--- src/rtl/alu_seq_pkg.sv ---
// Shared types and instruction-field helpers for the ALU sequencer.
package alu_seq_pkg;

    typedef enum logic [2:0] {
        S_FETCH,
        S_DECODE,
        S_FETCH_IMM,
        S_OUT_WAIT,
        S_HALT
    } state_e;

    // Class is ir[7] for ALU, ir[7:6] for LDI, ir[7:4] for the rest.
    localparam logic       CLS_ALU = 1'b0;
    localparam logic [1:0] CLS_LDI = 2'b10;
    localparam logic [3:0] OP_JMP  = 4'hC;
    localparam logic [3:0] OP_JC   = 4'hD;
    localparam logic [3:0] OP_OUT  = 4'hE;
    localparam logic [3:0] OP_HALT = 4'hF;

    localparam int IR_OP_LO     = 4;
    localparam int IR_RD_LO     = 2;
    localparam int IR_RS_LO     = 0;
    localparam int IR_LDI_RD_LO = 4;

    localparam logic [2:0] ALU_ADD = 3'b000;
    localparam logic [2:0] ALU_SUB = 3'b001;
    localparam logic [2:0] ALU_AND = 3'b010;
    localparam logic [2:0] ALU_OR  = 3'b011;
    localparam logic [2:0] ALU_XOR = 3'b100;
    localparam logic [2:0] ALU_NOT = 3'b101;
    localparam logic [2:0] ALU_SHL = 3'b110;
    localparam logic [2:0] ALU_SHR = 3'b111;

    function automatic logic [2:0] ir_op(input logic [7:0] ir);
        return ir[IR_OP_LO +: 3];
    endfunction

    function automatic logic [1:0] ir_rd(input logic [7:0] ir);
        return ir[IR_RD_LO +: 2];
    endfunction

    function automatic logic [1:0] ir_rs(input logic [7:0] ir);
        return ir[IR_RS_LO +: 2];
    endfunction

    function automatic logic [1:0] ir_ldi_rd(input logic [7:0] ir);
        return ir[IR_LDI_RD_LO +: 2];
    endfunction

endpackage

--- src/rtl/alu_sequencer_if.sv ---
// Program-memory read port and output-byte port of the ALU sequencer.
interface alu_sequencer_if;
    logic       imem_req;
    logic [7:0] imem_addr;
    logic       imem_ack;
    logic [7:0] imem_rdata;
    logic [7:0] out_data;
    logic       out_valid;
    logic       out_ready;

    modport master (
        output imem_req, imem_addr, out_data, out_valid,
        input  imem_ack, imem_rdata, out_ready
    );

    modport slave (
        input  imem_req, imem_addr, out_data, out_valid,
        output imem_ack, imem_rdata, out_ready
    );
endinterface

--- src/rtl/seq_regfile.sv ---
// 4x8 register file: two combinational reads, one synchronous write, async clear.
module seq_regfile (
    input  logic       clk,
    input  logic       rst_n,
    input  logic       we,
    input  logic [1:0] waddr,
    input  logic [7:0] wdata,
    input  logic [1:0] raddr_a,
    input  logic [1:0] raddr_b,
    output logic [7:0] rdata_a,
    output logic [7:0] rdata_b
);
    logic [3:0][7:0] regs_q, regs_d;

    always_comb begin
        regs_d = regs_q;
        if (we) regs_d[waddr] = wdata;
    end

    always_ff @(posedge clk or negedge rst_n) begin
        if (!rst_n) regs_q <= '0;
        else        regs_q <= regs_d;
    end

    assign rdata_a = regs_q[raddr_a];
    assign rdata_b = regs_q[raddr_b];
endmodule

--- src/rtl/alu_sequencer.sv ---
// Fetch/decode/execute control for the 8-bit ALU datapath.
// Define ALU_SEQ_STEP_EN to add a step input that gates each opcode fetch.
module alu_sequencer
    import alu_seq_pkg::*;
#(
    parameter logic [7:0] RESET_PC = 8'h00
) (
    input  logic             clk,
    input  logic             rst_n,
`ifdef ALU_SEQ_STEP_EN
    input  logic             step,
`endif
    alu_sequencer_if.master  bus,
    output logic [7:0]       alu_a,
    output logic [7:0]       alu_b,
    output logic [2:0]       alu_op,
    input  logic [7:0]       alu_s,
    input  logic             alu_c,
    output logic             carry,
    output logic             halted
);
    state_e     state_q, state_d;
    logic [7:0] pc_q, pc_d;
    logic [7:0] ir_q, ir_d;
    logic       carry_q, carry_d;
    logic       req_q, req_d;
    logic       out_valid_q, out_valid_d;
    logic [7:0] out_data_q, out_data_d;
    logic       halted_q, halted_d;

    logic       rf_we;
    logic [1:0] rf_waddr;
    logic [7:0] rf_wdata;
    logic       ack;
    logic       fetch_ok;

    assign ack = req_q & bus.imem_ack;

`ifdef ALU_SEQ_STEP_EN
    logic step_pend_q, step_pend_d;

    // A step seen now counts immediately; it is consumed by the opcode-fetch ack.
    assign fetch_ok = step_pend_q | step;

    always_comb begin
        step_pend_d = (step_pend_q | step) & ~(state_q == S_FETCH && ack);
    end

    always_ff @(posedge clk or negedge rst_n) begin
        if (!rst_n) step_pend_q <= 1'b0;
        else        step_pend_q <= step_pend_d;
    end
`else
    assign fetch_ok = 1'b1;
`endif

    seq_regfile u_rf (
        .clk     (clk),
        .rst_n   (rst_n),
        .we      (rf_we),
        .waddr   (rf_waddr),
        .wdata   (rf_wdata),
        .raddr_a (ir_rd(ir_q)),
        .raddr_b (ir_rs(ir_q)),
        .rdata_a (alu_a),
        .rdata_b (alu_b)
    );

    always_comb begin
        state_d     = state_q;
        pc_d        = pc_q;
        ir_d        = ir_q;
        carry_d     = carry_q;
        req_d       = req_q;
        out_valid_d = out_valid_q;
        out_data_d  = out_data_q;
        halted_d    = halted_q;
        rf_we       = 1'b0;
        rf_waddr    = ir_rd(ir_q);
        rf_wdata    = alu_s;

        case (state_q)
            S_FETCH: begin
                if (ack) begin
                    ir_d    = bus.imem_rdata;
                    pc_d    = pc_q + 8'd1;
                    req_d   = 1'b0;
                    state_d = S_DECODE;
                end else if (!req_q && fetch_ok) begin
                    req_d = 1'b1;
                end
            end
            S_DECODE: begin
                if (ir_q[7] == CLS_ALU) begin
                    rf_we   = 1'b1;
                    carry_d = alu_c;
                    req_d   = fetch_ok;
                    state_d = S_FETCH;
                end else if (ir_q[7:6] == CLS_LDI) begin
                    req_d   = 1'b1;
                    state_d = S_FETCH_IMM;
                end else begin
                    case (ir_q[7:4])
                        OP_JMP, OP_JC: begin
                            req_d   = 1'b1;
                            state_d = S_FETCH_IMM;
                        end
                        OP_OUT: begin
                            out_valid_d = 1'b1;
                            out_data_d  = alu_b;
                            state_d     = S_OUT_WAIT;
                        end
                        default: begin
                            halted_d = 1'b1;
                            state_d  = S_HALT;
                        end
                    endcase
                end
            end
            S_FETCH_IMM: begin
                if (ack) begin
                    req_d   = fetch_ok;
                    state_d = S_FETCH;
                    if (ir_q[7:6] == CLS_LDI) begin
                        rf_we    = 1'b1;
                        rf_waddr = ir_ldi_rd(ir_q);
                        rf_wdata = bus.imem_rdata;
                        pc_d     = pc_q + 8'd1;
                    end else if (ir_q[7:4] == OP_JMP) begin
                        pc_d = bus.imem_rdata;
                    end else begin
                        pc_d = carry_q ? bus.imem_rdata : pc_q + 8'd1;
                    end
                end
            end
            S_OUT_WAIT: begin
                if (bus.out_ready) begin
                    out_valid_d = 1'b0;
                    req_d       = fetch_ok;
                    state_d     = S_FETCH;
                end
            end
            S_HALT: ;
            default: state_d = S_FETCH;
        endcase
    end

    always_ff @(posedge clk or negedge rst_n) begin
        if (!rst_n) begin
            state_q     <= S_FETCH;
            pc_q        <= RESET_PC;
            ir_q        <= '0;
            carry_q     <= 1'b0;
            req_q       <= 1'b0;
            out_valid_q <= 1'b0;
            out_data_q  <= '0;
            halted_q    <= 1'b0;
        end else begin
            state_q     <= state_d;
            pc_q        <= pc_d;
            ir_q        <= ir_d;
            carry_q     <= carry_d;
            req_q       <= req_d;
            out_valid_q <= out_valid_d;
            out_data_q  <= out_data_d;
            halted_q    <= halted_d;
        end
    end

    assign bus.imem_req  = req_q;
    assign bus.imem_addr = pc_q;
    assign bus.out_valid = out_valid_q;
    assign bus.out_data  = out_data_q;
    assign alu_op        = ir_op(ir_q);
    assign carry         = carry_q;
    assign halted        = halted_q;
endmodule

--- src/flat_wrapper.sv ---
// flat-port wrapper written by rule: the top's interface ports become plain ports
module alu_sequencer_flat import alu_seq_pkg::*;
#(
    parameter logic [7:0] RESET_PC = 8'h00
)
  (clk, rst_n, alu_a, alu_b, alu_op, alu_s, alu_c, carry, halted, bus_imem_req, bus_imem_addr, bus_out_data, bus_out_valid, bus_imem_ack, bus_imem_rdata, bus_out_ready);
  alu_sequencer_if bus_i ();
  input  logic clk;
  input  logic rst_n;
  output logic [7:0] alu_a;
  output logic [7:0] alu_b;
  output logic [2:0] alu_op;
  input  logic [7:0] alu_s;
  input  logic alu_c;
  output logic carry;
  output logic halted;
  output wire logic [$bits(bus_i.imem_req)-1:0] bus_imem_req;
  output wire logic [$bits(bus_i.imem_addr)-1:0] bus_imem_addr;
  output wire logic [$bits(bus_i.out_data)-1:0] bus_out_data;
  output wire logic [$bits(bus_i.out_valid)-1:0] bus_out_valid;
  input wire logic [$bits(bus_i.imem_ack)-1:0] bus_imem_ack;
  input wire logic [$bits(bus_i.imem_rdata)-1:0] bus_imem_rdata;
  input wire logic [$bits(bus_i.out_ready)-1:0] bus_out_ready;
  assign bus_imem_req = bus_i.imem_req;
  assign bus_imem_addr = bus_i.imem_addr;
  assign bus_out_data = bus_i.out_data;
  assign bus_out_valid = bus_i.out_valid;
  assign bus_i.imem_ack = bus_imem_ack;
  assign bus_i.imem_rdata = bus_imem_rdata;
  assign bus_i.out_ready = bus_out_ready;
  alu_sequencer #(.RESET_PC(RESET_PC)) u_core (.clk(clk), .rst_n(rst_n), .bus(bus_i), .alu_a(alu_a), .alu_b(alu_b), .alu_op(alu_op), .alu_s(alu_s), .alu_c(alu_c), .carry(carry), .halted(halted));
endmodule
--- config.mk ---
export PLATFORM = ihp-sg13g2
export DESIGN_NAME = alu_sequencer_flat
export DESIGN_NICKNAME = d
export VERILOG_FILES = /design/src/rtl/alu_seq_pkg.sv /design/src/rtl/alu_sequencer_if.sv /design/src/rtl/seq_regfile.sv /design/src/rtl/alu_sequencer.sv /design/src/flat_wrapper.sv
export SDC_FILE = /design/constraint.sdc
export NUM_CORES = 1
export LEC_CHECK = 0
export ABC_AREA = 1
export BUFFER_PORTS_ARGS = -buffer_cell sg13g2_buf_2
export CORE_MARGIN = 22
export CORE_UTILIZATION = 51
export CTS_CLUSTER_SIZE = 6
export DETAILED_ROUTE_END_ITERATION = 12
export GPL_ROUTABILITY_DRIVEN = 0
export PLACE_DENSITY = 0.84
export SETUP_SLACK_MARGIN = 0.1
export SKIP_CTS_REPAIR_TIMING = 1
export SLEW_MARGIN = 10
export SYNTH_ARGS = -nofsm -noshare
export SYNTH_HDL_FRONTEND = slang
export SYNTH_SLANG_ARGS = --single-unit
--- constraint.sdc ---
create_clock -name clk -period 1.1 [get_ports clk]
set_input_delay 0.055 -clock clk [delete_from_list [all_inputs] [get_ports clk]]
set_output_delay 0.055 -clock clk [all_outputs]
set_load 0.05 [all_outputs]
==> results of run 1 <==
==> worst register-to-register path: cells and delay by family, from the launching register on <==
kind,cells,stage delay [ps]
and+or+nand+nor,4,480
buffers and inverters,4,380
DFF,1,190
AOI/OAI and AO/OA,1,110
==> worst paths after layout <==
path,to,slack [ps]
max,u_core.u_rf.regs_q[28],-190
min,u_core.u_rf.regs_q[25],100
max reg2reg,u_core.u_rf.regs_q[28],-190
min reg2reg,u_core.halted,290
max in group asynchronous,u_core.ir_q[2],340
min in group asynchronous,u_core.u_rf.regs_q[10],370
==> per-stage QoR <==
step           area (um^2)  utilization  hold slack, ps  instances  power [mW]
6_report              9110        0.750            95.0        622        14.3
5_1_grt               9110        0.750            74.7        622        14.9
4_1_cts               7810        0.642            -132        578        12.1
3_5_place_dp          7310        0.601             220        546        10.1
3_3_place_gp          7310        0.601             210        546        9.93
2_1_floorplan         6540            -             135        438        8.70
==> cells in the final DEF, fill, tap and decap left out, drive strengths merged <==
cell type / Yosys / final
nor2: 12 / 12
buf: 21 / 193
xor2: 1 / 1
nand3: 39 / 39
nor3: 5 / 5
nor2b: 3 / 3
dlygate4sd3: 0 / 11
a21oi: 48 / 48
nand2b: 3 / 3
mux2: 8 / 8
dfrbpq: 63 / 63
nand2: 159 / 159
and2: 2 / 2
a22oi: 19 / 19
inv: 36 / 37
o21ai: 19 / 19
==> synth_stat cells <==
cell type,n,area (um^2)
nor2b_1,1,9.07
a22oi_1,19,206
dfrbpq_1,63,3090
inv_2,2,14.5
and2_1,2,18.1
nand2_2,10,109
buf_2,2,18.1
nor2_2,2,21.8
inv_4,1,10.9
a21oi_1,48,435
buf_4,4,58.1
nor3_2,1,16.3
nor2b_2,2,25.4
nor3_1,4,36.3
o21ai_1,19,172
buf_8,4,94.3
nor2_1,10,72.6
nand2_1,149,1080
mux2_1,8,145
inv_1,33,180
xor2_1,1,14.5
nand2b_1,3,27.2
nand3_1,39,354
buf_1,11,79.8
==> area by class of cell <==
type,instances,area [um^2],area share
clock buffer,31,494,0.0542
clock inverter,1,5.44,0.000597
inverter,36,250,0.0275
multi-input combinational,318,3050,0.335
sequential,63,3110,0.341
timing repair buffer,173,2200,0.242
==> sequential cells by signal, summed over array words and instances, names as in the netlist <==
register,flops
u_core.carry,1
u_core.bus.out_valid,1
u_core.bus.imem_addr,8
u_core.bus.out_data,8
u_core.ir_q,8
u_core.halted,1
u_core.state_q,3
u_core.bus.imem_req,1
u_core.u_rf.regs_q,32
==> metal layers <==
layer,vias to the layer above,track usage,wire length [um]
Metal5,-,0,43
Metal4,4,0.00289,1970
Metal3,304,0.115,6890
Metal2,1919,0.229,9420
Metal1,1848,-,-
==> kinds of logic (layout without fill, tap and decap cells) <==
logic type,Yosys count,count (layout),synth area share
simple gates,223,223,0.282
buf+inv,57,241,0.0724
xor+xnor,1,1,0.00231
compound gates,86,86,0.129
flops,63,63,0.491
mux,8,8,0.0231
==> power by group <==
part	internal, mW	switching (mW)	total [mW]
logic	3.00	4.10	7.10
registers	4.55	0.720	5.27
clock network	1.24	0.735	1.98
==> metrics.md, run 1 <==
| Metric | Value |
|---|---|
| Critical path's largest stage delay | `190 ps` |
| CTS clk-pin slew, worst paths | `30 ps` |
| # fillers | `463` |
| Avg WL per Cell | `29.5 um` |
| #FFs+latches synth | `63` |
| CTS HTree Levels | `4` |
| Die X | `155 um` |
| Worst slew margin | `0.908` |
| Initial antenna violation count | `0` |
| Remaining routing DRC violations | `0` |
| WS Path Type | `flop to flop` |
| Worst path required time | `1310 ps` |
| Worst hold path stage count | `6` |
| Status | `finished with violations` |
| CTS tree | `built` |
| Synth warn | `1` |
| Tap Count | `0` |
| HPWL after detailed placement | `11200 um` |
| Clock root buffer | `buf_4` |
| Mapped Area | `6290 um^2` |
| Crit path launch type | `flop` |
| Post-route ant nets | `0` |
| DR vias | `4075` |
| Cell Rows | `29` |
| Gr ovfl total | `0` |
| Reg2reg path depth | `9` |
| Initial Util | `0.517` |
| Synthesized Nets | `459` |
| DP Worst Slack | `-122 ps` |
| Hold wc startpoint | `alu_s[1]` |
| Setup TNS | `-5820 ps` |
| Unrepaired setup endpoints after global routing | `yes` |
| CP Capture Type | `flop` |
| NumNets Final | `630` |
| Num ports | `60` |
| Floorplan die height | `155 um` |
| GR Util All Layers | `0.0831` |
| Final WS setup | `-187 ps` |
| Pins over their fanout limit | `1` |
| Crit path depth | `9` |
| Drt total wl | `18300 um` |
| Clock sink count | `63` |
| Synth cell types | `24` |
| Mapped Avg Cell Area | `14.4 um^2` |
| Cts bufs inserted | `17` |
| Reg-to-Reg Start | `u_core.state_q[1]` |
| Crit path max-delay cell type | `dfrbpq_1` |
| Vias in the first global route | `3364` |
| Family with the most delay on the worst path | `simple AND/OR/NAND/NOR gates` |
| Final worst path period need | `1290 ps` |
| CP arrival | `1490 ps` |
| Endpoints failing hold | `0` |
| P&R area growth vs syn | `44.9%` |
| Drt pass-1 iters | `5` |
| Worst path cell trace | `inv_2 -> nor3_2 -> nand2_2 -> buf_8 -> buf_8 -> o21ai_1 -> buf_2 -> nand3_1 -> nand2_1` |
| Clock skew | `7.05 ps` |
| Crit path from | `u_core.state_q[1]` |
| Longest Clk Path Bufs | `2` |
| Peak supply drop | `0.0195 V` |
| Share of post-route cells with drive strength above 1 | `0.387` |
| Leak pwr | `289 nW` |
| Violated checks | `max-fanout violations, negative setup slack` |
| PD cells | `1570 nW/um^2` |
| Antenna diodes | `0` |
| CP Max Fanout | `7` |
| Sequential area share after synthesis | `0.491` |
| Final setup violation count | `57` |
| Core ar. | `12200 um^2` |
| CP most frequent cell | `buf_8` |
| Worst Hold Class | `input pin to flop` |
| Global-route wire length before repair | `22200 um` |
| Worst-margin pin slew | `230 ps` |
| Port bufs | `59` |
| Final worst-path cycle share | `1.17` |
| Max Clk Rate | `777 MHz` |
| Pin count of the biggest net entering global routing | `17` |
| Max Cap Viol | `0` |
| Buf+Inv Stages, Crit Path | `4` |
| DR iter-0 viols | `439` |
| Syn Inst Count | `438` |
| Worst-skew pair later-pin latency | `330 ps` |
| Via-to-Cell Ratio | `6.55` |
| Slew Limit Fails | `0` |
| Die Area | `24000 um^2` |
No activity file was read; power rests on OpenSTA's default activity.
==> inputs of run 2 (changes only) <==
--- a/config.mk
+++ b/config.mk
@@ -8,11 +8,12 @@
 export ABC_AREA = 1
 export BUFFER_PORTS_ARGS = -buffer_cell sg13g2_buf_2
 export CORE_MARGIN = 22
-export CORE_UTILIZATION = 51
+export CORE_UTILIZATION = 53
+export CTS_BUF_LIST = sg13g2_buf_2 sg13g2_buf_4 sg13g2_buf_8
 export CTS_CLUSTER_SIZE = 6
 export DETAILED_ROUTE_END_ITERATION = 12
 export GPL_ROUTABILITY_DRIVEN = 0
-export PLACE_DENSITY = 0.84
+export PLACE_DENSITY = 0.87
 export SETUP_SLACK_MARGIN = 0.1
 export SKIP_CTS_REPAIR_TIMING = 1
 export SLEW_MARGIN = 10
==> run 2 against run 1 <==
Against the previous run: the flow still finishes with violations (max-fanout violations, negative setup slack); total power increased by 1.9%; sequential power barely moved; wire length rose by 7.0%; die area shrank 2.7%; worst setup slack lost 51 ps; non-clock buffer count up 9.
==> metrics.md, run 2 (synthesis gave the netlist of run 1 again) <==
| Metric | Value |
|---|---|
| Status | `finished with violations` |
| Violated checks | `max-fanout violations, negative setup slack` |
| Commonest non-fill, non-tap cell in the layout | `nand2_1` |
| Post-route ant nets | `0` |
| Longest Clk Path Bufs | `2` |
| Worst-margin pin slew | `291 ps` |
| Via-to-Cell Ratio | `6.81` |
| Crit path launch type | `flop` |
| Flop2flop setup slack | `-240 ps` |
| Core ar. | `11500 um^2` |
| HPWL after detailed placement | `11700 um` |
| Worst path required time | `1320 ps` |
| DR vias | `4297` |
| CTS HTree Levels | `4` |
| Utilization after layout | `0.795` |
| Switching Share | `0.390` |
| CTS tree | `built` |
| Pin count of the biggest net entering global routing | `17` |
| CTS clk-pin slew, worst paths | `30 ps` |
| Cts bufs inserted | `17` |
| Internal power | `8.92 mW` |
| Floorplan die height | `153 um` |
| NumNets Final | `639` |
| Reg-to-Reg Start | `u_core.state_q[1]` |
| Cell Rows | `28` |
| Vias in the first global route | `3553` |
| Share of post-route cells with drive strength above 1 | `0.380` |
| Die Area | `23400 um^2` |
| Port bufs | `59` |
| Final worst-path cycle share | `1.22` |
| Area after DPL | `7400 um^2` |
| Clock share of power | `0.142` |
| Initial antenna violation count | `0` |
| Antenna diodes | `0` |
| Pwr Total | `14.6 mW` |
| Tap Count | `0` |
| Gr ovfl total | `0` |
| DP Worst Slack | `-141 ps` |
| Max Clk Rate | `747 MHz` |
| Reg power frac | `0.360` |
| Clock root buffer | `buf_4` |
| Endpoints failing hold | `0` |
| Final worst path period need | `1340 ps` |
| P&R area growth vs syn | `45.2%` |
| Max Cap Viol | `0` |
| Worst reg2reg endpoint | `u_core.u_rf.regs_q[25]` |
| DR iter-0 viols | `452` |
| CP Max Fanout | `6` |
| Drt total wl | `19600 um` |
| Setup TNS | `-8670 ps` |
| WS Path Type | `flop to flop` |
| Top reg by flops | `u_core.u_rf.regs_q` |
| Global-route wire length before repair | `23700 um` |
| Worst-skew pair later-pin latency | `340 ps` |
| Pins over their fanout limit | `1` |
| Slew Limit Fails | `0` |
| Num ports | `60` |
| Die X | `153 um` |
| Most frequent cells in the layout | `nand2_1, buf_2, buf_1, nand2_2, dfrbpq_1` |
| Logic gate share of total power | `0.497` |
| Clock sink count | `63` |
| CP arrival | `1560 ps` |
| Design area | `9130 um^2` |
| CP Capture Type | `flop` |
| Switch Pwr | `5.69 mW` |
| Clock skew | `5.86 ps` |
| Final setup violation count | `69` |
| Largest register FFs | `32` |
| Final WS setup | `-238 ps` |
| Unrepaired setup endpoints after global routing | `yes` |
| Peak supply drop | `0.0192 V` |
| Drt pass-1 iters | `4` |
| Worst Hold Class | `input pin to asynchronous set/reset pin` |
| GR Util All Layers | `0.0902` |
| Worst slew margin | `0.884` |
| Reg2reg path depth | `11` |
| Initial Util | `0.548` |
| Remaining routing DRC violations | `0` |
| PD cells | `1600 nW/um^2` |
| Leak pwr | `252 nW` |
| Avg WL per Cell | `31.1 um` |
-- run 2: cell count changes in the layout (fill, tap and decap cells not counted), sizes merged --
cell  previous run  this run
buf            193       202
-- run 2: power by group through the flow --
stage	clock [mW]	sequential (mW)	combinational [mW]
2_1_floorplan	0	5.41	3.29
3_3_place_gp	0	5.09	4.93
3_5_place_dp	0	5.14	5.10
4_1_cts	2.05	5.12	5.17
5_1_grt	2.20	5.34	7.66
6_report	2.08	5.27	7.27
-- run 2: worst max-delay path by stage --
| stage | startpoint | endpoint | slack [ps] |
|---|---|---|---|
| finish | u_core.state_q[1] | u_core.u_rf.regs_q[25] | -240 |
| global route | u_core.state_q[1] | u_core.u_rf.regs_q[25] | -300 |
| CTS | u_core.ir_q[6] | u_core.u_rf.regs_q[26] | -220 |
| detailed placement | u_core.ir_q[6] | u_core.u_rf.regs_q[26] | -140 |
| global placement | u_core.ir_q[6] | u_core.u_rf.regs_q[30] | -70 |
| floorplan | u_core.bus.imem_req | u_core.u_rf.regs_q[5] | -30 |
-- run 2: routing by layer --
layer | routed length [um] | GRT usage | vias up
Metal5 | 46 | 0 | -
Metal4 | 2530 | 0.00626 | 11
Metal3 | 7440 | 0.126 | 386
Metal2 | 9600 | 0.244 | 2031
Metal1 | - | - | 1869
-- run 2: area by class of cell --
cell class              count  area, um^2
multi-input cells         318        3050
repair buffers            182        2220
flip-flops and latches     63        3100
clock buffers              31         519
fillers                   372        2360
clock inverters             1        5.44
inverters                  36         230
-- run 2: stage by stage --
step,instances,hold slack (ps)
6_report,631,50.2
2_1_floorplan,438,135
3_5_place_dp,556,206
5_1_grt,631,41.4
3_3_place_gp,554,207
4_1_cts,588,-145
-- run 2: critical path, cell delays in order, from the launching register on --
cell and delay (ps):
dfrbpq_1 210, inv_2 50, nor3_2 120, nand2_2 120
buf_1 110, nand2_2 40, nand2_2 50, nor2b_2 160
buf_8 130, buf_1 80, nand3_1 90, nand2_1 60
